The PDK used here is IHP SG13G2 with a modified .lib file: the timing, capacitance and power values were changed, while the .lef, .gds and wire RC files are unchanged. All results below are for the modified .lib, and differ from what the original PDK gives.

## src/rtl/fp32_mult_norm_seq.sv

```systemverilog
// fp32_mult_norm_seq: multi-cycle significand multiply and normalize stage of the FP32 multiplier.
// A shift-add engine retires BITS_PER_CYCLE multiplier bits per MULT cycle into a 48-bit accumulator.
// The finished product is then normalized into registered NormM/NormE/Sp/GRS/InputExc outputs.
// Optional feature macro: FPMULT_ZERO_BYPASS_EN. When it is defined, an operand with a zero exponent
// skips MULT, and the stage presents a zero significand product two cycles after accept.
//
// Handshake: a transfer happens on a rising clk edge where valid and ready are both 1.
// in_ready is high only in IDLE. out_valid is high only in HOLD, and every result output stays
// unchanged until the edge that sees out_ready=1. in_valid is ignored outside IDLE, and out_ready
// is ignored outside HOLD.
module fp32_mult_norm_seq #(
  parameter int BITS_PER_CYCLE = 1
) (
  input  logic        clk,
  input  logic        rst_n,
  input  logic        in_valid,
  output logic        in_ready,
  input  logic [31:0] a,
  input  logic [31:0] b,
  output logic        out_valid,
  input  logic        out_ready,
  output logic [22:0] NormM,
  output logic [8:0]  NormE,
  output logic        Sp,
  output logic        GRS,
  output logic [4:0]  InputExc,
  output logic [1:0]  dbg_state
);

  localparam int N  = 24 / BITS_PER_CYCLE;
  localparam int PW = 24 + BITS_PER_CYCLE;
  localparam logic [4:0] CNT_LAST = 5'(N - 1);

  typedef enum logic [1:0] {
    IDLE = 2'd0,
    MULT = 2'd1,
    NORM = 2'd2,
    HOLD = 2'd3
  } state_t;

  state_t      state_q, state_d;
  logic        in_ready_q, in_ready_d;
  logic        out_valid_q, out_valid_d;
  logic [22:0] norm_m_q, norm_m_d;
  logic [8:0]  norm_e_q, norm_e_d;
  logic        sp_q, sp_d;
  logic        grs_q, grs_d;
  logic [4:0]  exc_q, exc_d;
  logic [47:0] acc_q, acc_d;
  logic [23:0] ma_q, ma_d;
  logic [23:0] mb_q, mb_d;
  logic [8:0]  esum_q, esum_d;
  logic [4:0]  cnt_q, cnt_d;

  logic [7:0]      ea, eb;
  logic            a_nan, a_inf, b_nan, b_inf;
  logic [PW-1:0]   part, psum;
  logic [PW+23:0]  wide;
  logic [47:0]     acc_shift;
  logic [22:0]     norm_m;
  logic [8:0]      norm_e;
  logic            g_bit, s_bit;

  assign ea    = a[30:23];
  assign eb    = b[30:23];
  assign a_nan = (&ea) & (|a[22:0]);
  assign a_inf = (&ea) & ~(|a[22:0]);
  assign b_nan = (&eb) & (|b[22:0]);
  assign b_inf = (&eb) & ~(|b[22:0]);

  // One shift-add step: add the low multiplier group times Ma into the upper half, then shift right.
  always_comb begin
    part      = PW'(mb_q[BITS_PER_CYCLE-1:0]) * PW'(ma_q);
    psum      = part + PW'(acc_q[47:24]);
    wide      = {psum, acc_q[23:0]};
    acc_shift = 48'(wide >> BITS_PER_CYCLE);
  end

  // Normalize the finished product: a product in [2,4) takes one extra exponent step.
  always_comb begin
    if (acc_q[47]) begin
      norm_m = acc_q[46:24];
      g_bit  = acc_q[23];
      s_bit  = |acc_q[22:0];
      norm_e = esum_q + 9'd1;
    end else begin
      norm_m = acc_q[45:23];
      g_bit  = acc_q[22];
      s_bit  = |acc_q[21:0];
      norm_e = esum_q;
    end
  end

  // Next-state and next-output logic for the IDLE -> MULT -> NORM -> HOLD sequence.
  always_comb begin
    state_d     = state_q;
    in_ready_d  = in_ready_q;
    out_valid_d = out_valid_q;
    norm_m_d    = norm_m_q;
    norm_e_d    = norm_e_q;
    sp_d        = sp_q;
    grs_d       = grs_q;
    exc_d       = exc_q;
    acc_d       = acc_q;
    ma_d        = ma_q;
    mb_d        = mb_q;
    esum_d      = esum_q;
    cnt_d       = cnt_q;
    case (state_q)
      IDLE: begin
        in_ready_d = 1'b1;
        if (in_valid && in_ready_q) begin
          ma_d       = {|ea, a[22:0]};
          mb_d       = {|eb, b[22:0]};
          esum_d     = {1'b0, ea} + {1'b0, eb};
          sp_d       = a[31] ^ b[31];
          exc_d      = {a_inf | b_inf | a_nan | b_nan, a_nan, b_nan, a_inf, b_inf};
          acc_d      = '0;
          cnt_d      = '0;
          in_ready_d = 1'b0;
          state_d    = MULT;
`ifdef FPMULT_ZERO_BYPASS_EN
          if (ea == 8'd0 || eb == 8'd0) begin
            state_d = NORM;
          end
`endif
        end
      end
      MULT: begin
        acc_d = acc_shift;
        mb_d  = mb_q >> BITS_PER_CYCLE;
        cnt_d = cnt_q + 5'd1;
        if (cnt_q == CNT_LAST) begin
          cnt_d   = '0;
          state_d = NORM;
        end
      end
      NORM: begin
        norm_m_d    = norm_m;
        norm_e_d    = norm_e;
        grs_d       = g_bit & (norm_m[0] | s_bit);
        out_valid_d = 1'b1;
        state_d     = HOLD;
      end
      HOLD: begin
        if (out_ready) begin
          out_valid_d = 1'b0;
          in_ready_d  = 1'b1;
          state_d     = IDLE;
        end
      end
      default: state_d = IDLE;
    endcase
  end

  // State and registered outputs; reset aborts any operation in flight.
  always_ff @(posedge clk or negedge rst_n) begin
    if (!rst_n) begin
      state_q     <= IDLE;
      in_ready_q  <= 1'b0;
      out_valid_q <= 1'b0;
      norm_m_q    <= '0;
      norm_e_q    <= '0;
      sp_q        <= 1'b0;
      grs_q       <= 1'b0;
      exc_q       <= '0;
      acc_q       <= '0;
      ma_q        <= '0;
      mb_q        <= '0;
      esum_q      <= '0;
      cnt_q       <= '0;
    end else begin
      state_q     <= state_d;
      in_ready_q  <= in_ready_d;
      out_valid_q <= out_valid_d;
      norm_m_q    <= norm_m_d;
      norm_e_q    <= norm_e_d;
      sp_q        <= sp_d;
      grs_q       <= grs_d;
      exc_q       <= exc_d;
      acc_q       <= acc_d;
      ma_q        <= ma_d;
      mb_q        <= mb_d;
      esum_q      <= esum_d;
      cnt_q       <= cnt_d;
    end
  end

  assign in_ready  = in_ready_q;
  assign out_valid = out_valid_q;
  assign NormM     = norm_m_q;
  assign NormE     = norm_e_q;
  assign Sp        = sp_q;
  assign GRS       = grs_q;
  assign InputExc  = exc_q;
  assign dbg_state = state_q;

endmodule

```

## config.mk

```make
export PLATFORM = ihp-sg13g2
export DESIGN_NAME = fp32_mult_norm_seq
export DESIGN_NICKNAME = d
export VERILOG_FILES = /design/src/rtl/fp32_mult_norm_seq.sv
export SDC_FILE = /design/constraint.sdc
export NUM_CORES = 1
export LEC_CHECK = 0
export BUFFER_PORTS_ARGS = -buffer_cell sg13g2_buf_4
export CORE_MARGIN = 17
export CORE_UTILIZATION = 64
export DETAILED_ROUTE_END_ITERATION = 6
export LIB_FILES = /design/modified/sg13g2_stdcell_typ_1p20V_25C.lib
export PLACE_DENSITY = 0.95
export SYNTH_ARGS = -nofsm -noshare
export SYNTH_HDL_FRONTEND = slang
export SYNTH_SLANG_ARGS = --single-unit
```

## constraint.sdc

```tcl
create_clock -name clk -period 3.51 [get_ports clk]
set_input_delay 0.1755 -clock clk [delete_from_list [all_inputs] [get_ports clk]]
set_output_delay 0.1755 -clock clk [all_outputs]
set_load 0.005 [all_outputs]
```

## ihp-sg13g2_excerpts/config.mk

```make
# Excerpt of ihp-sg13g2/config.mk
# The design's config.mk overrides what is set with ?=.
export DONT_USE_CELLS += \
sg13g2_lgcp_1 \
sg13g2_sighold \
sg13g2_slgcp_1 \
sg13g2_dfrbp_2
export IO_PLACER_V ?= Metal2
export IO_PLACER_H ?= Metal3
export MIN_ROUTING_LAYER    ?= Metal2
export MAX_ROUTING_LAYER    ?= Metal5
```

## ihp-sg13g2_excerpts/tech.lef

```lef
# Excerpt of ihp-sg13g2/lef/sg13g2_tech.lef
LAYER Metal2
  TYPE ROUTING ;
  DIRECTION VERTICAL ;
  PITCH 0.48 ;
  WIDTH 0.20 ;
END Metal2
LAYER Metal3
  TYPE ROUTING ;
  DIRECTION HORIZONTAL ;
  PITCH 0.42 ;
  WIDTH 0.20 ;
END Metal3
LAYER Metal4
  TYPE ROUTING ;
  DIRECTION VERTICAL ;
  PITCH 0.48 ;
  WIDTH 0.20 ;
END Metal4
LAYER Metal5
  TYPE ROUTING ;
  DIRECTION HORIZONTAL ;
  PITCH 0.42 ;
  WIDTH 0.20 ;
END Metal5
# Excerpt of ihp-sg13g2/lef/sg13g2_stdcell.lef
SITE CoreSite
  CLASS CORE ;
  SIZE 0.48 BY 3.78 ;
END CoreSite
```

## ihp-sg13g2_excerpts/setRC.tcl

```tcl
# Excerpt of ihp-sg13g2/setRC.tcl
# Resistance in kohm and capacitance in pF, per um of wire. Final timing uses extracted values instead.
set_layer_rc -layer Metal2 -resistance 2.53519E-03 -capacitance 1.69121E-04
set_layer_rc -layer Metal3 -resistance 1.54329E-03 -capacitance 1.82832E-04
set_layer_rc -layer Metal4 -resistance 6.31424E-04 -capacitance 1.66454E-04
set_layer_rc -layer Metal5 -resistance 6.84051E-04 -capacitance 8.57431E-05
set_wire_rc -signal -resistance 2.07259E-03 -capacitance 1.73072E-04
set_wire_rc -clock -resistance 2.48603E-03 -capacitance 1.44812E-04
```

## ihp-sg13g2_excerpts/modified/cells.lib

```liberty
/* Modified .lib (not the original IHP SG13G2 values) */
/* Excerpt of the modified library that the flow read. It holds, for a selection of cell families,
   the type with the most instances after synthesis of the first run. Some cells of the worst setup
   path after synthesis of the first run are included. Some of that path's arcs have their delay
   table, with only the index points near the path's slews and loads. Where several tables fit an
   arc's edges, the slowest sets its delay; tables that set no delay on this path are left out. The
   other tables are samples, cut to their first index points. Other cells, attributes and tables are
   omitted. */
/* /design/modified/sg13g2_stdcell_typ_1p20V_25C.lib (modified) */
library (sg13g2_stdcell_typ_1p20V_25C) {
  delay_model : table_lookup;
  capacitive_load_unit (1,pf);
  leakage_power_unit : "1pW";
  time_unit : "1ns";
  voltage_unit : "1V";
  input_threshold_pct_fall : 50;
  input_threshold_pct_rise : 50;
  nom_voltage : 1.2;
  output_threshold_pct_fall : 50;
  output_threshold_pct_rise : 50;
  slew_lower_threshold_pct_fall : 20;
  slew_lower_threshold_pct_rise : 20;
  slew_upper_threshold_pct_fall : 80;
  slew_upper_threshold_pct_rise : 80;
  power_lut_template (POWER_7x7ds1) {
    variable_1 : input_transition_time;
    variable_2 : total_output_net_capacitance;
  }
  lu_table_template (TIMING_DELAY_7x7ds1) {
    variable_1 : input_net_transition;
    variable_2 : total_output_net_capacitance;
  }
  power_lut_template (passive_POWER_7x1ds1) {
    variable_1 : input_transition_time;
  }
  cell (sg13g2_a21oi_1) {
    area : 9.072;
    cell_leakage_power : 163.702;
    pin (Y) {
      direction : "output";
      function : "!((A1*A2)+B1)";
      internal_power () {
        related_pin : "B1";
        rise_power (POWER_7x7ds1) {
          index_1 ("0.0186, 0.0966");
          index_2 ("0.001, 0.0234");
          values ( \
            "0.00379222, 0.00454885", \
            "0.0036917, 0.00412802" \
          );
        }
      }
    }
    pin (A1) {
      direction : "input";
      capacitance : 0.00316462;
    }
    pin (A2) {
      direction : "input";
      capacitance : 0.00320196;
    }
    pin (B1) {
      direction : "input";
      capacitance : 0.0030222;
    }
  }
  cell (sg13g2_a221oi_1) {
    area : 14.5152;
    pin (Y) {
      direction : "output";
      function : "!((A1*A2)+(B1*B2)+C1)";
      timing () {
        related_pin : "B1";
        timing_sense : negative_unate;
        timing_type : combinational;
        when : "(A1 * !A2 * B2 * !C1)";
        cell_rise (TIMING_DELAY_7x7ds1) {
          index_1 ("0.0186, 0.0966, 0.174");
          index_2 ("0.001, 0.0234");
          values ( \
            "0.0668049, 0.207362", \
            "0.0854735, 0.228165", \
            "0.0991102, 0.246342" \
          );
        }
      }
    }
    pin (A1) {
      direction : "input";
      capacitance : 0.00311488;
    }
    pin (A2) {
      direction : "input";
      capacitance : 0.00315259;
    }
    pin (B1) {
      direction : "input";
      capacitance : 0.00307076;
    }
    pin (B2) {
      direction : "input";
      capacitance : 0.00317162;
    }
    pin (C1) {
      direction : "input";
      capacitance : 0.0029987;
    }
  }
  cell (sg13g2_and2_1) {
    area : 9.072;
    cell_leakage_power : 276.596;
    pin (X) {
      direction : "output";
      function : "(A*B)";
      timing () {
        related_pin : "A";
        timing_sense : positive_unate;
        timing_type : combinational;
        cell_rise (TIMING_DELAY_7x7ds1) {
          index_1 ("0.0186, 0.0966, 0.174");
          index_2 ("0.001, 0.0234");
          values ( \
            "0.0344747, 0.0702426", \
            "0.0512133, 0.0874874", \
            "0.0621977, 0.0989014" \
          );
        }
      }
    }
    pin (A) {
      direction : "input";
      capacitance : 0.00264426;
    }
    pin (B) {
      direction : "input";
      capacitance : 0.00263756;
    }
  }
  cell (sg13g2_buf_1) {
    area : 7.2576;
    cell_leakage_power : 266.967;
    pin (X) {
      direction : "output";
      function : "A";
    }
    pin (A) {
      direction : "input";
      capacitance : 0.0026029;
    }
  }
  cell (sg13g2_buf_16) {
    area : 45.36;
    pin (X) {
      direction : "output";
      function : "A";
      timing () {
        related_pin : "A";
        timing_sense : positive_unate;
        timing_type : combinational;
        cell_rise (TIMING_DELAY_7x7ds1) {
          index_1 ("0.0186, 0.0966");
          index_2 ("0.001, 0.3744, 0.624");
          values ( \
            "0.0335818, 0.0779652, 0.104402", \
            "0.056166, 0.101266, 0.127646" \
          );
        }
      }
    }
    pin (A) {
      direction : "input";
      capacitance : 0.0196074;
    }
  }
  cell (sg13g2_dfrbpq_1) {
    area : 48.9888;
    cell_leakage_power : 1225.24;
    pin (Q) {
      direction : "output";
      function : "IQ";
      timing () {
        related_pin : "CLK";
        timing_sense : non_unate;
        timing_type : rising_edge;
        cell_rise (TIMING_DELAY_7x7ds1) {
          index_1 ("0.0186, 0.0966");
          index_2 ("0.001, 0.0234, 0.039");
          values ( \
            "0.090661, 0.128502, 0.153626", \
            "0.112452, 0.150627, 0.175818" \
          );
        }
      }
    }
    pin (CLK) {
      direction : "input";
      capacitance : 0.00390525;
      internal_power () {
        rise_power (passive_POWER_7x1ds1) {
          index_1 ("0.0186, 0.0966");
          values ( \
            "0.0124829, 0.0120464" \
          );
        }
      }
    }
    pin (D) {
      direction : "input";
      capacitance : 0.00200166;
    }
    pin (RESET_B) {
      direction : "input";
      capacitance : 0.00717219;
    }
    ff (IQ,IQN) {
      clear : "RESET_B'";
      clocked_on : "CLK";
      next_state : "D";
    }
  }
  cell (sg13g2_inv_1) {
    area : 5.4432;
    cell_leakage_power : 108.996;
    pin (Y) {
      direction : "output";
      function : "!(A)";
      timing () {
        related_pin : "A";
        timing_sense : negative_unate;
        timing_type : combinational;
        cell_rise (TIMING_DELAY_7x7ds1) {
          index_1 ("0.0186, 0.0966");
          index_2 ("0.001, 0.0234, 0.039");
          values ( \
            "0.0162461, 0.0670686, 0.101228", \
            "0.0314684, 0.100629, 0.13615" \
          );
        }
      }
    }
    pin (A) {
      direction : "input";
      capacitance : 0.00278143;
    }
  }
  cell (sg13g2_mux2_1) {
    area : 18.144;
    cell_leakage_power : 544.409;
    pin (X) {
      direction : "output";
      function : "(!S*A0)+(S*A1)";
      timing () {
        related_pin : "S";
        timing_sense : positive_unate;
        timing_type : combinational;
        when : "(!A0 * A1)";
        cell_fall (TIMING_DELAY_7x7ds1) {
          index_1 ("0.0966, 0.174, 0.3294");
          index_2 ("0.001, 0.0234");
          values ( \
            "0.109589, 0.161808", \
            "0.126944, 0.180225", \
            "0.153593, 0.209545" \
          );
        }
      }
    }
    pin (A0) {
      direction : "input";
      capacitance : 0.00333666;
    }
    pin (A1) {
      direction : "input";
      capacitance : 0.00346153;
    }
    pin (S) {
      direction : "input";
      capacitance : 0.00606037;
    }
  }
  cell (sg13g2_nand2_1) {
    area : 7.2576;
    cell_leakage_power : 94.2449;
    pin (Y) {
      direction : "output";
      function : "!(A*B)";
    }
    pin (A) {
      direction : "input";
      capacitance : 0.00375171;
    }
    pin (B) {
      direction : "input";
      capacitance : 0.00387156;
    }
  }
  cell (sg13g2_nand3_1) {
    area : 9.072;
    pin (Y) {
      direction : "output";
      function : "!(A*B*C)";
      timing () {
        related_pin : "B";
        timing_sense : negative_unate;
        timing_type : combinational;
        cell_rise (TIMING_DELAY_7x7ds1) {
          index_1 ("0.0186, 0.0966");
          index_2 ("0.001, 0.0234, 0.039");
          values ( \
            "0.0174269, 0.0549262, 0.080489", \
            "0.0336577, 0.0804896, 0.106743" \
          );
        }
      }
    }
    pin (A) {
      direction : "input";
      capacitance : 0.0037437;
    }
    pin (B) {
      direction : "input";
      capacitance : 0.00391234;
    }
    pin (C) {
      direction : "input";
      capacitance : 0.00387292;
    }
  }
  cell (sg13g2_nor2_1) {
    area : 7.2576;
    cell_leakage_power : 100.337;
    pin (Y) {
      direction : "output";
      function : "!(A+B)";
    }
    pin (A) {
      direction : "input";
      capacitance : 0.00386166;
    }
    pin (B) {
      direction : "input";
      capacitance : 0.00370721;
    }
  }
  cell (sg13g2_nor3_2) {
    area : 16.3296;
    pin (Y) {
      direction : "output";
      function : "!(A+B+C)";
      timing () {
        related_pin : "B";
        timing_sense : negative_unate;
        timing_type : combinational;
        cell_rise (TIMING_DELAY_7x7ds1) {
          index_1 ("0.0186, 0.0966");
          index_2 ("0.001, 0.0468");
          values ( \
            "0.0407594, 0.169719", \
            "0.0562235, 0.188047" \
          );
        }
      }
    }
    pin (A) {
      direction : "input";
      capacitance : 0.00731481;
    }
    pin (B) {
      direction : "input";
      capacitance : 0.00730479;
    }
    pin (C) {
      direction : "input";
      capacitance : 0.00707625;
    }
  }
  cell (sg13g2_o21ai_1) {
    area : 9.072;
    cell_leakage_power : 158.3;
    pin (Y) {
      direction : "output";
      function : "!((A1+A2)*B1)";
      timing () {
        related_pin : "A1";
        timing_sense : negative_unate;
        timing_type : combinational;
        cell_rise (TIMING_DELAY_7x7ds1) {
          index_1 ("0.0186, 0.0966");
          index_2 ("0.001, 0.0234");
          values ( \
            "0.0574837, 0.192319", \
            "0.0819995, 0.220188" \
          );
        }
      }
      internal_power () {
        related_pin : "B1";
        rise_power (POWER_7x7ds1) {
          index_1 ("0.0186, 0.0966");
          index_2 ("0.001, 0.0234");
          values ( \
            "0.00201958, 0.00263202", \
            "0.00183669, 0.00235055" \
          );
        }
      }
    }
    pin (A1) {
      direction : "input";
      capacitance : 0.00320297;
    }
    pin (A2) {
      direction : "input";
      capacitance : 0.00317357;
    }
    pin (B1) {
      direction : "input";
      capacitance : 0.00304915;
    }
  }
  cell (sg13g2_or2_1) {
    area : 9.072;
    cell_leakage_power : 280.344;
    pin (X) {
      direction : "output";
      function : "(A+B)";
    }
    pin (A) {
      direction : "input";
      capacitance : 0.00244406;
    }
    pin (B) {
      direction : "input";
      capacitance : 0.00227415;
    }
  }
  cell (sg13g2_or4_1) {
    area : 14.5152;
    pin (X) {
      direction : "output";
      function : "(A+B+C+D)";
      timing () {
        related_pin : "A";
        timing_sense : positive_unate;
        timing_type : combinational;
        cell_fall (TIMING_DELAY_7x7ds1) {
          index_1 ("0.0186, 0.0966, 0.174");
          index_2 ("0.001, 0.0234, 0.039");
          values ( \
            "0.106205, 0.155776, 0.179182", \
            "0.121131, 0.17069, 0.194506", \
            "0.131897, 0.181813, 0.205429" \
          );
        }
      }
    }
    pin (A) {
      direction : "input";
      capacitance : 0.00256197;
    }
    pin (B) {
      direction : "input";
      capacitance : 0.00247218;
    }
    pin (C) {
      direction : "input";
      capacitance : 0.00243975;
    }
    pin (D) {
      direction : "input";
      capacitance : 0.00235847;
    }
  }
  cell (sg13g2_xnor2_1) {
    area : 14.5152;
    cell_leakage_power : 257.092;
    pin (Y) {
      direction : "output";
      function : "!(A^B)";
      timing () {
        related_pin : "A";
        timing_sense : non_unate;
        timing_type : combinational;
        cell_rise (TIMING_DELAY_7x7ds1) {
          index_1 ("0.0186, 0.0966, 0.174");
          index_2 ("0.001, 0.0234");
          values ( \
            "0.0369893, 0.126762", \
            "0.0557177, 0.148636", \
            "0.0673521, 0.16753" \
          );
        }
      }
    }
    pin (A) {
      direction : "input";
      capacitance : 0.00539692;
    }
    pin (B) {
      direction : "input";
      capacitance : 0.00488478;
    }
  }
}
```

The following results are with the modified .lib, not the original.
Cells and area after synthesis of the first run, for the excerpt's cell types --
Cells by type:
- dfrbpq_1 | count 153, area of all instances 7495.3 µm²
- a21oi_1 | count 112, area of all instances 1016.1 µm²
- o21ai_1 | count 110, area of all instances 997.9 µm²
- nand2_1 | count 106, area of all instances 769.3 µm²
- nor2_1 | count 85, area of all instances 616.9 µm²
- buf_1 | count 69, area of all instances 500.8 µm²
- inv_1 | count 62, area of all instances 337.5 µm²
- and2_1 | count 58, area of all instances 526.2 µm²
- xnor2_1 | count 42, area of all instances 609.6 µm²
- mux2_1 | count 31, area of all instances 562.5 µm²
- nand3_1 | count 30, area of all instances 272.2 µm²
- a221oi_1 | count 12, area of all instances 174.2 µm²
- or2_1 | count 8, area of all instances 72.6 µm²
- nor3_2 | count 2, area of all instances 32.7 µm²
- buf_16 | count 1, area of all instances 45.4 µm²
- or4_1 | count 1, area of all instances 14.5 µm²
- types not in the excerpt (23) | count 213, area of all instances 2529.0 µm²
- all cells | count 1095, area of all instances 16572.5 µm²

Slew, load and delay along the worst setup path after synthesis of the first run --
OpenSTA, ideal clock, no wires.
Start of the path: path type register to register, launch clock arrival 0.0000 ns
Arcs:
- dfrbpq_1 | timing arc CLK to Q, edge in and out rise to rise, input slew 0.0000 ns, load capacitance 0.0199 pF, cell delay 0.1174 ns
- buf_16 | timing arc A to X, edge in and out rise to rise, input slew 0.0521 ns, load capacitance 0.0244 pF, cell delay 0.0461 ns
- o21ai_1 | timing arc A2 to Y, edge in and out rise to fall, input slew 0.0130 ns, load capacitance 0.0062 pF, cell delay 0.0510 ns
- a221oi_1 | timing arc B1 to Y, edge in and out fall to rise, input slew 0.0485 ns, load capacitance 0.0154 pF, cell delay 0.1646 ns
- nand3b_1 | timing arc C to Y, edge in and out rise to fall, input slew 0.1808 ns, load capacitance 0.0069 pF, cell delay 0.0842 ns
- nor3_2 | timing arc C to Y, edge in and out fall to rise, input slew 0.0557 ns, load capacitance 0.0072 pF, cell delay 0.0539 ns
- o21ai_1 | timing arc A2 to Y, edge in and out rise to fall, input slew 0.0543 ns, load capacitance 0.0068 pF, cell delay 0.0652 ns
- o21ai_1 | timing arc A1 to Y, edge in and out fall to rise, input slew 0.0569 ns, load capacitance 0.0100 pF, cell delay 0.1244 ns
- nor4_1 | timing arc C to Y, edge in and out rise to fall, input slew 0.1166 ns, load capacitance 0.0026 pF, cell delay 0.0433 ns
- or4_1 | timing arc A to X, edge in and out fall to fall, input slew 0.0260 ns, load capacitance 0.0041 pF, cell delay 0.1144 ns
- buf_4 | timing arc A to X, edge in and out fall to fall, input slew 0.0260 ns, load capacitance 0.0150 pF, cell delay 0.0454 ns
- nand3_1 | timing arc B to Y, edge in and out fall to rise, input slew 0.0161 ns, load capacitance 0.0041 pF, cell delay 0.0220 ns
- nand4_1 | timing arc D to Y, edge in and out rise to fall, input slew 0.0221 ns, load capacitance 0.0125 pF, cell delay 0.1038 ns
- mux2_1 | timing arc S to X, edge in and out fall to fall, input slew 0.1011 ns, load capacitance 0.0073 pF, cell delay 0.1253 ns
- nor3_2 | timing arc B to Y, edge in and out fall to rise, input slew 0.0374 ns, load capacitance 0.0029 pF, cell delay 0.0499 ns
- nand3b_1 | timing arc A_N to Y, edge in and out rise to rise, input slew 0.0383 ns, load capacitance 0.0020 pF, cell delay 0.0391 ns
End of the path: arrival 1.2500 ns, required time 3.4431 ns, setup slack 2.1931 ns

The following results are with the modified .lib, not the original.
==> flow_summary_export.csv, run 1 <==
group,metric,value,unit
placement,dpl.hpwl,25700,um
timing,setup_tns,0,ns
floorplan,pin_count,111,
synthesis,synth_area_leaders,"dfrbpq_1 45%, a21oi_1 6.1%, o21ai_1 6.0%",
synthesis,netlist_top_cells_count,"153 x dfrbpq_1, 112 x a21oi_1, 110 x o21ai_1",
route,drtPass1Iterations,5,
power_and_ir_drop,p_leak,0.870,uW
outcome,status,"finished, violations left",
synthesis,synth_flop_cell,"dfrbpq_1",
global_routing,grt_pass1_vias,8471,
final_layout,area_delta_synth_final,18.6,%
synthesis,synth_area_leader_cell,"dfrbpq_1",
timing,relSlewSlack,88.1,%
final_layout,final_cells,1278,
run,cap_violations,0,
clocking,cts.repair.resized,0,
clocking,cts_buffers,49,
global_routing,grtUsagemetal3,17.8,%
floorplan,rows,42,
worst_setup_path,crit_type,"reg2reg",
global_routing,grt_usage,12.4,%
synthesis,syn_area,0.0166,sq mm
timing,rsz0062_at_grt,"no",
floorplan,die-area,0.0380,sq mm
final_layout,finish.utilization,77.2,%
synthesis,seq_area_frac_synth,45.2,%
placement,io_buffer_count,110,
global_routing,grt.overflow.total,0,
route,via_per_inst,6.78,
final_layout,fill_cells,997,
final_layout,diodes,0,
worst_setup_path,required,3.67,ns
timing,fin_worst_skew,0.00951,ns
route,drtIter0Drc,539,
global_routing,grt-busiest-layer,"Metal2",
floorplan,die_w,195,um
synthesis,synth_compound_gate_area_share,18.2,%
outcome,violations,"fanout limit",
floorplan,die_height,195,um
final_layout,final_nets,1341,
floorplan,coreArea,0.0255,sq mm
clocking,clock_sinks,153,
clocking,clkTransAtPathRegs,0.02,ns
global_routing,grt_antenna_before_repair,0,
clocking,cts_setup_buffers,0,
clocking,cts.htree.levels,5,
worst_setup_path,critPathLaunchType,"flop",
timing,fmax,601,MHz
worst_setup_path,endpoint_kind,"flop",
synthesis,synth_xor_area_share,5.61,%
min_path,hold_path.class,"in2async",
timing,fin_crit,1.66,ns
clocking,cts_root_buf,"buf_8",
timing,hold_viol_final,0,
worst_setup_path,cp_max_fo,8,
synthesis,synth_cells,1095,
worst_setup_path,critPathArrivalTime,1.82,ns
synthesis,yosys_warnings,1,
global_routing,grt_pass1_wl,56200,um
synthesis,synth_nets,1163,
timing,slew_viol_final,0,
clocking,cts_hold_buf,0,
clocking,cts_tree,"built",
timing,fanout_violations,1,
timing,worst_pin_slew,0.298,ns
clocking,clock_path_buffers,3,
route,vias,8668,
timing,fin_crit_sh,47.4,%
timing,setup_viol,0,
final_layout,final_layout_size_suffix_gt1_share,13.9,%
route,drtAntennaViolNets,0,
global_routing,metal4_usage,0.628,%
placement,routabilityCongestion,0.548,
power_and_ir_drop,vdd_ir_drop_max,6.24,mV
global_routing,grt_max_degree,17,
route,wl,35500,um
synthesis,synth_comb_area_leader,"simple AND/OR/NAND/NOR gates",
synthesis,yosys.area_share.simple,19.6,%
synthesis,ys_ff_latch,153,
floorplan,taps,0,
synthesis,synth_top_area_share,45.2,%
synthesis,muxShareOfSynthArea,3.51,%
route,drc,0,
floorplan,initial_utilization,65.1,%
clocking,clock_latency,0.22,ns
synthesis,yosysMostFrequentCell,"dfrbpq_1",
synthesis,yosysUniqueCellTypes,39,
route,drt-wirelength-per-cell,27.7,um
synthesis,syn_avg_cell_area,15.1,sq um
placement,dp.cells,1222,
global_routing,use_metal2,32.8,%
power_and_ir_drop,powerDensity,534,mW/mm^2
-- kinds of logic (layout without fill, tap and decap cells) --
group           after synthesis  count (layout)
simple gates                379             379
compound gates              307             307
buf+inv                     160             343
flops                       153             153
xor+xnor                     64              64
mux                          32              32
-- worst paths after layout --
check                                  from           to  slack, ns  cells after the start
worst max-delay path                mb_q[0]    acc_q[46]       1.85                     15
worst min-delay path                  rst_n    esum_q[7]       0.07                      1
worst max register to register      mb_q[0]    acc_q[46]       1.85                     15
worst min register to register  InputExc[2]  InputExc[2]       0.16                      2
max in group asynchronous             rst_n     NormM[5]       2.79                      5
min in group clk                       a[5]      ma_q[5]       0.09                      2
-- placed cells by master, fill, tap and decap left out, types with 54 or more instances in the layout --
cell type,count
dfrbpq_1,153
buf_4,117
a21oi_1,112
buf_1,111
o21ai_1,110
nand2_1,106
nor2_1,85
inv_1,62
and2_1,58
a22oi_1,54
-- stage by stage --
| stage | setup WS (ns) | total power, uW | cell area, sq um | hold slack, ns |
|---|---|---|---|---|
| 2_1_floorplan | 2.19 | 6940 | 16600 | 0.155 |
| 3_3_place_gp | 2.00 | 7630 | 18100 | 0.159 |
| 3_5_place_dp | 1.91 | 7780 | 18100 | 0.164 |
| 4_1_cts | 1.88 | 10500 | 19700 | 0.0650 |
| 5_1_grt | 1.75 | 10900 | 19700 | 0.0492 |
| 6_report | 1.85 | 10500 | 19700 | 0.0736 |
-- sequential cells by signal, indices dropped and copies added (netlist names) --
register / cells
acc_q: 48
dbg_state: 2
NormM: 23
NormE: 9
InputExc: 5
cnt_q: 5
GRS: 1
esum_q: 9
mb_q: 24
out_valid: 1
Sp: 1
ma_q: 24
in_ready: 1
-- power by group --
group / internal [uW] / total [uW] / switching [uW]
Sequential: 3920 / 4450 / 536
Combinational: 1770 / 3450 / 1670
Clock: 1880 / 2600 / 725
Total: 7560 / 10500 / 2930
-- area by class of cell --
type	instances	area [sq um]	area share (%)
Multi-Input combinational cell	782	7790	39.6
Sequential cell	153	7500	38.1
Clock buffer	56	1610	8.17
Timing Repair Buffer	221	2400	12.2
Inverter	66	370	1.88
-- critical path, cell delays in order (launching register included) --
cell	delay (ns)
dfrbpq_1	0.13
buf_1	0.10
inv_2	0.07
buf_1	0.08
nor4_1	0.11
a221oi_1	0.15
nor3_1	0.09
o21ai_1	0.08
o21ai_1	0.17
nor4_1	0.05
or4_1	0.15
nand3_1	0.03
nand4_1	0.15
mux2_1	0.15
nor3_2	0.06
nand3b_1	0.04
-- layer usage --
layer	wire length [um]	part of all wire (%)
Metal3	14600	41
Metal4	2640	7.4
Metal5	55	0.16
Metal2	18200	51
Power figures use the tool's default switching activity.
==> inputs of run 2 (changes only) <==
--- a/config.mk
+++ b/config.mk
@@ -5,12 +5,13 @@
 export SDC_FILE = /design/constraint.sdc
 export NUM_CORES = 1
 export LEC_CHECK = 0
+export ABC_AREA = 1
 export BUFFER_PORTS_ARGS = -buffer_cell sg13g2_buf_4
 export CORE_MARGIN = 17
-export CORE_UTILIZATION = 64
+export CORE_UTILIZATION = 58
 export DETAILED_ROUTE_END_ITERATION = 6
 export LIB_FILES = /design/modified/sg13g2_stdcell_typ_1p20V_25C.lib
-export PLACE_DENSITY = 0.95
+export PLACE_DENSITY = 0.91
 export SYNTH_ARGS = -nofsm -noshare
 export SYNTH_HDL_FRONTEND = slang
 export SYNTH_SLANG_ARGS = --single-unit
==> constraint.sdc (replaced) <==
create_clock -name clk -period 1.7 [get_ports clk]
set_input_delay 0.085 -clock clk [delete_from_list [all_inputs] [get_ports clk]]
set_output_delay 0.085 -clock clk [all_outputs]
set_load 0.005 [all_outputs]
The following results are with the modified .lib, not the original.
==> run 2 against run 1 <==
The run still ends with fanout limit unresolved. Worst setup slack got worse by 1.7 ns. Cell count decreased by 0.47%. Utilization decreased by 1.1 points. Register-to-register slack got worse by 1.7 ns. Count of clock-buffer cells in the layout unchanged. Combinational power increased by 100%. Power increased by 100%. Sequential power increased by 97%. Synthesized cell count decreased by 6.3%. Sequential cell count unchanged. Critical endpoint is now acc_q[47]. Highest routed layer unchanged.
==> flow_summary_export.csv, run 2 <==
group,metric,value,unit
floorplan,coreArea,0.0247,sq mm
timing,setup_viol,0,
synthesis,netlist_top_cells_count,"168 x inv_1, 153 x dfrbpq_1, 145 x nand2_1",
floorplan,die-area,0.0375,sq mm
power_and_ir_drop,pwr-share-seq,41.6,%
floorplan,die_w,194,um
placement,io_buffer_count,110,
synthesis,syn_area,0.0148,sq mm
worst_setup_path,endpoint_kind,"flop",
clocking,cts.htree.levels,5,
worst_setup_path,critical-path-max-stage-delay,0.15,ns
clocking,cts_root_buf,"buf_8",
synthesis,synth_area_leaders,"dfrbpq_1 51%, nand2_1 7.1%, o21ai_1 6.8%",
global_routing,grt_max_degree,17,
synthesis,yosys_warnings,1,
timing,fin_crit_sh,89.8,%
min_path,hold_end,"ma_q[10]",
run,cap_violations,0,
route,wl_metal4,2620,um
synthesis,yosysUniqueCellTypes,32,
route,via_per_inst,6.41,
min_path,hold_depth,3,
synthesis,yosysMostFrequentCell,"inv_1",
timing,fmax,655,MHz
final_layout,final_nets,1335,
worst_setup_path,required,1.84,ns
route,vias,8159,
synthesis,synth_cells,1026,
placement,dp.cells,1176,
timing,worst_pin_slew,0.241,ns
synthesis,seq_area_frac_synth,50.7,%
worst_setup_path,r2r_start,"mb_q[0]",
clocking,cts_tree,"built",
floorplan,taps,0,
clocking,cts_buffers,49,
clocking,clock_sinks,153,
worst_setup_path,crit_path_frequent_cell,"nand2_2",
global_routing,grt_usage,11.8,%
timing,fanout_violations,1,
power_and_ir_drop,p_leak,0.883,uW
global_routing,grt.overflow.total,0,
timing,setup_tns,0,ns
synthesis,synth_nets,1094,
final_layout,reg_top3,"acc_q x48, ma_q x24, mb_q x24",
power_and_ir_drop,powerDensity,1120,mW/mm^2
final_layout,layout_commonest_cell,"inv_1",
synthesis,synth_area_leader_cell,"dfrbpq_1",
worst_setup_path,r2r-end,"acc_q[47]",
clocking,clkTransAtPathRegs,0.02,ns
worst_setup_path,crit_type,"reg2reg",
route,drc,0,
min_path,hold_path.class,"in2reg",
timing,relSlewSlack,90.4,%
power_and_ir_drop,p_int,15000,uW
timing,hold_viol_final,0,
final_layout,diodes,0,
timing,fin_worst_skew,0.0204,ns
outcome,status,"finished, violations left",
worst_setup_path,cp_max_fo,8,
power_and_ir_drop,clkPwrFrac,25.4,%
final_layout,fill_cells,968,
synthesis,ys_ff_latch,153,
outcome,violations,"fanout limit",
worst_setup_path,r2r_setup_slack,0.17,ns
floorplan,pin_count,111,
power_and_ir_drop,total_power,21100,uW
worst_setup_path,crit_start,"mb_q[0]",
worst_setup_path,critPathArrivalTime,1.67,ns
route,wl,33900,um
timing,fin_crit,1.53,ns
timing,slew_viol_final,0,
power_and_ir_drop,swShare,29.0,%
clocking,cts_setup_buffers,0,
clocking,clock_latency,0.23,ns
final_layout,top_register,"acc_q",
route,drtPass1Iterations,5,
final_layout,area_delta_synth_final,27.2,%
route,route.metal3.wl,13200,um
power_and_ir_drop,vdd_ir_drop_max,26.4,mV
final_layout,final_layout_size_suffix_gt1_share,15.1,%
global_routing,grt_pass1_wl,51100,um
global_routing,grt_pass1_vias,7670,
route,wl_metal2,18000,um
final_layout,largest_reg_flops,48,
synthesis,synth_flop_cell,"dfrbpq_1",
placement,dpl.hpwl,22100,um
final_layout,final_cells,1272,
worst_setup_path,cpMaxStageDelayCell,"dfrbpq_1",
synthesis,syn_avg_cell_area,14.4,sq um
timing,rsz0062_at_grt,"no",
route,drtAntennaViolNets,0,
final_layout,final_cell_mix,"168 x inv_1, 153 x dfrbpq_1, 145 x nand2_1",
worst_setup_path,reg2reg_depth,29,
clocking,clock_path_buffers,3,
route,drt-wirelength-per-cell,26.7,um
floorplan,die_height,194,um
global_routing,grt_antenna_before_repair,0,
worst_setup_path,critPathLaunchType,"flop",
floorplan,initial_utilization,59.9,%
placement,routabilityCongestion,0.584,
route,drtIter0Drc,717,
power_and_ir_drop,p_comb_share,33.0,%
power_and_ir_drop,p_sw,6120,uW
synthesis,synth_top_area_share,50.7,%
floorplan,rows,41,
min_path,min_from,"a[10]",
[run 2: cell count changes after synthesis, sizes merged, moves of 31 or more]
| cell | before | now |
|---|---|---|
| nand2 | 106 | 161 |
| a22oi | 54 | 23 |
| inv | 66 | 172 |
| buf | 94 | 47 |
| and2 | 59 | 4 |
| xnor2 | 42 | 11 |
[run 2: cell families (layout without fill, tap and decap cells)]
| family | after synthesis | count (layout) | synth area share (%) |
|---|---|---|---|
| compound gates | 249 | 249 | 15.8 |
| buf+inv | 219 | 465 | 9.57 |
| mux | 6 | 6 | 0.737 |
| simple gates | 379 | 379 | 21.2 |
| flops | 153 | 153 | 50.7 |
| xor+xnor | 20 | 20 | 1.96 |
[run 2: through the flow]
step,utilization [%],worst slack [ns],hold WS (ns),instance area (sq um)
3_5_place_dp,67.0,0.230,0.175,16600
3_3_place_gp,67.0,0.288,0.168,16600
5_1_grt,76.2,0.0682,0.00313,18800
6_report,76.2,0.173,0.00989,18800
4_1_cts,74.8,0.212,0.000190,18500
2_1_floorplan,-,0.450,0.141,14800
[run 2: final cells by class]
cell class	count	area (sq um)	share of cell area [%]
Sequential cell	153	7500	39.8
Timing Repair Buffer	237	2880	15.3
Inverter	172	954	5.07
Clock buffer	56	1610	8.54
Multi-Input combinational cell	654	5870	31.2
[run 2: what timing repair did]
action / CTS / global route
endpoints found under the hold margin: 20 / 18
resized for setup: 0 / 0
hold buffers: 19 / 21
[run 2: worst max-delay path: cells and delay by family, from the launching register on]
kind                   cells  cell delay, ns
buffers and inverters      2            0.14
and+or+nand+nor           26            1.14
DFF                        1            0.15
AOI/OAI and AO/OA          1            0.06
[run 2: metal layers]
| metal | track usage [%] | up-vias | part of all wire [%] |
|---|---|---|---|
| Metal2 | 31.1 | 3770 | 53 |
| Metal5 | 0 | - | 0.056 |
| Metal1 | - | 3951 | - |
| Metal3 | 16.7 | 432 | 39 |
| Metal4 | 0.842 | 6 | 7.7 |
[run 2: worst max-delay path by stage]
stage                end  cells after the start  slack [ns]
5_1_grt        acc_q[47]                     29        0.07
6_report       acc_q[47]                     29        0.17
4_1_cts        acc_q[47]                     29        0.21
2_1_floorplan  acc_q[47]                     29        0.45
3_5_place_dp   acc_q[47]                     29        0.23
3_3_place_gp   acc_q[47]                     29        0.29
[run 2: power by group through the flow]
stage / combinational (uW) / clock, uW / sequential, uW
after CTS: 6730 / 5350 / 8760
after floorplan: 4780 / 0 / 8530
after detailed placement: 6520 / 0 / 8740
final: 6970 / 5360 / 8770
after global placement: 6320 / 0 / 8690
after global routing: 7570 / 5550 / 8880
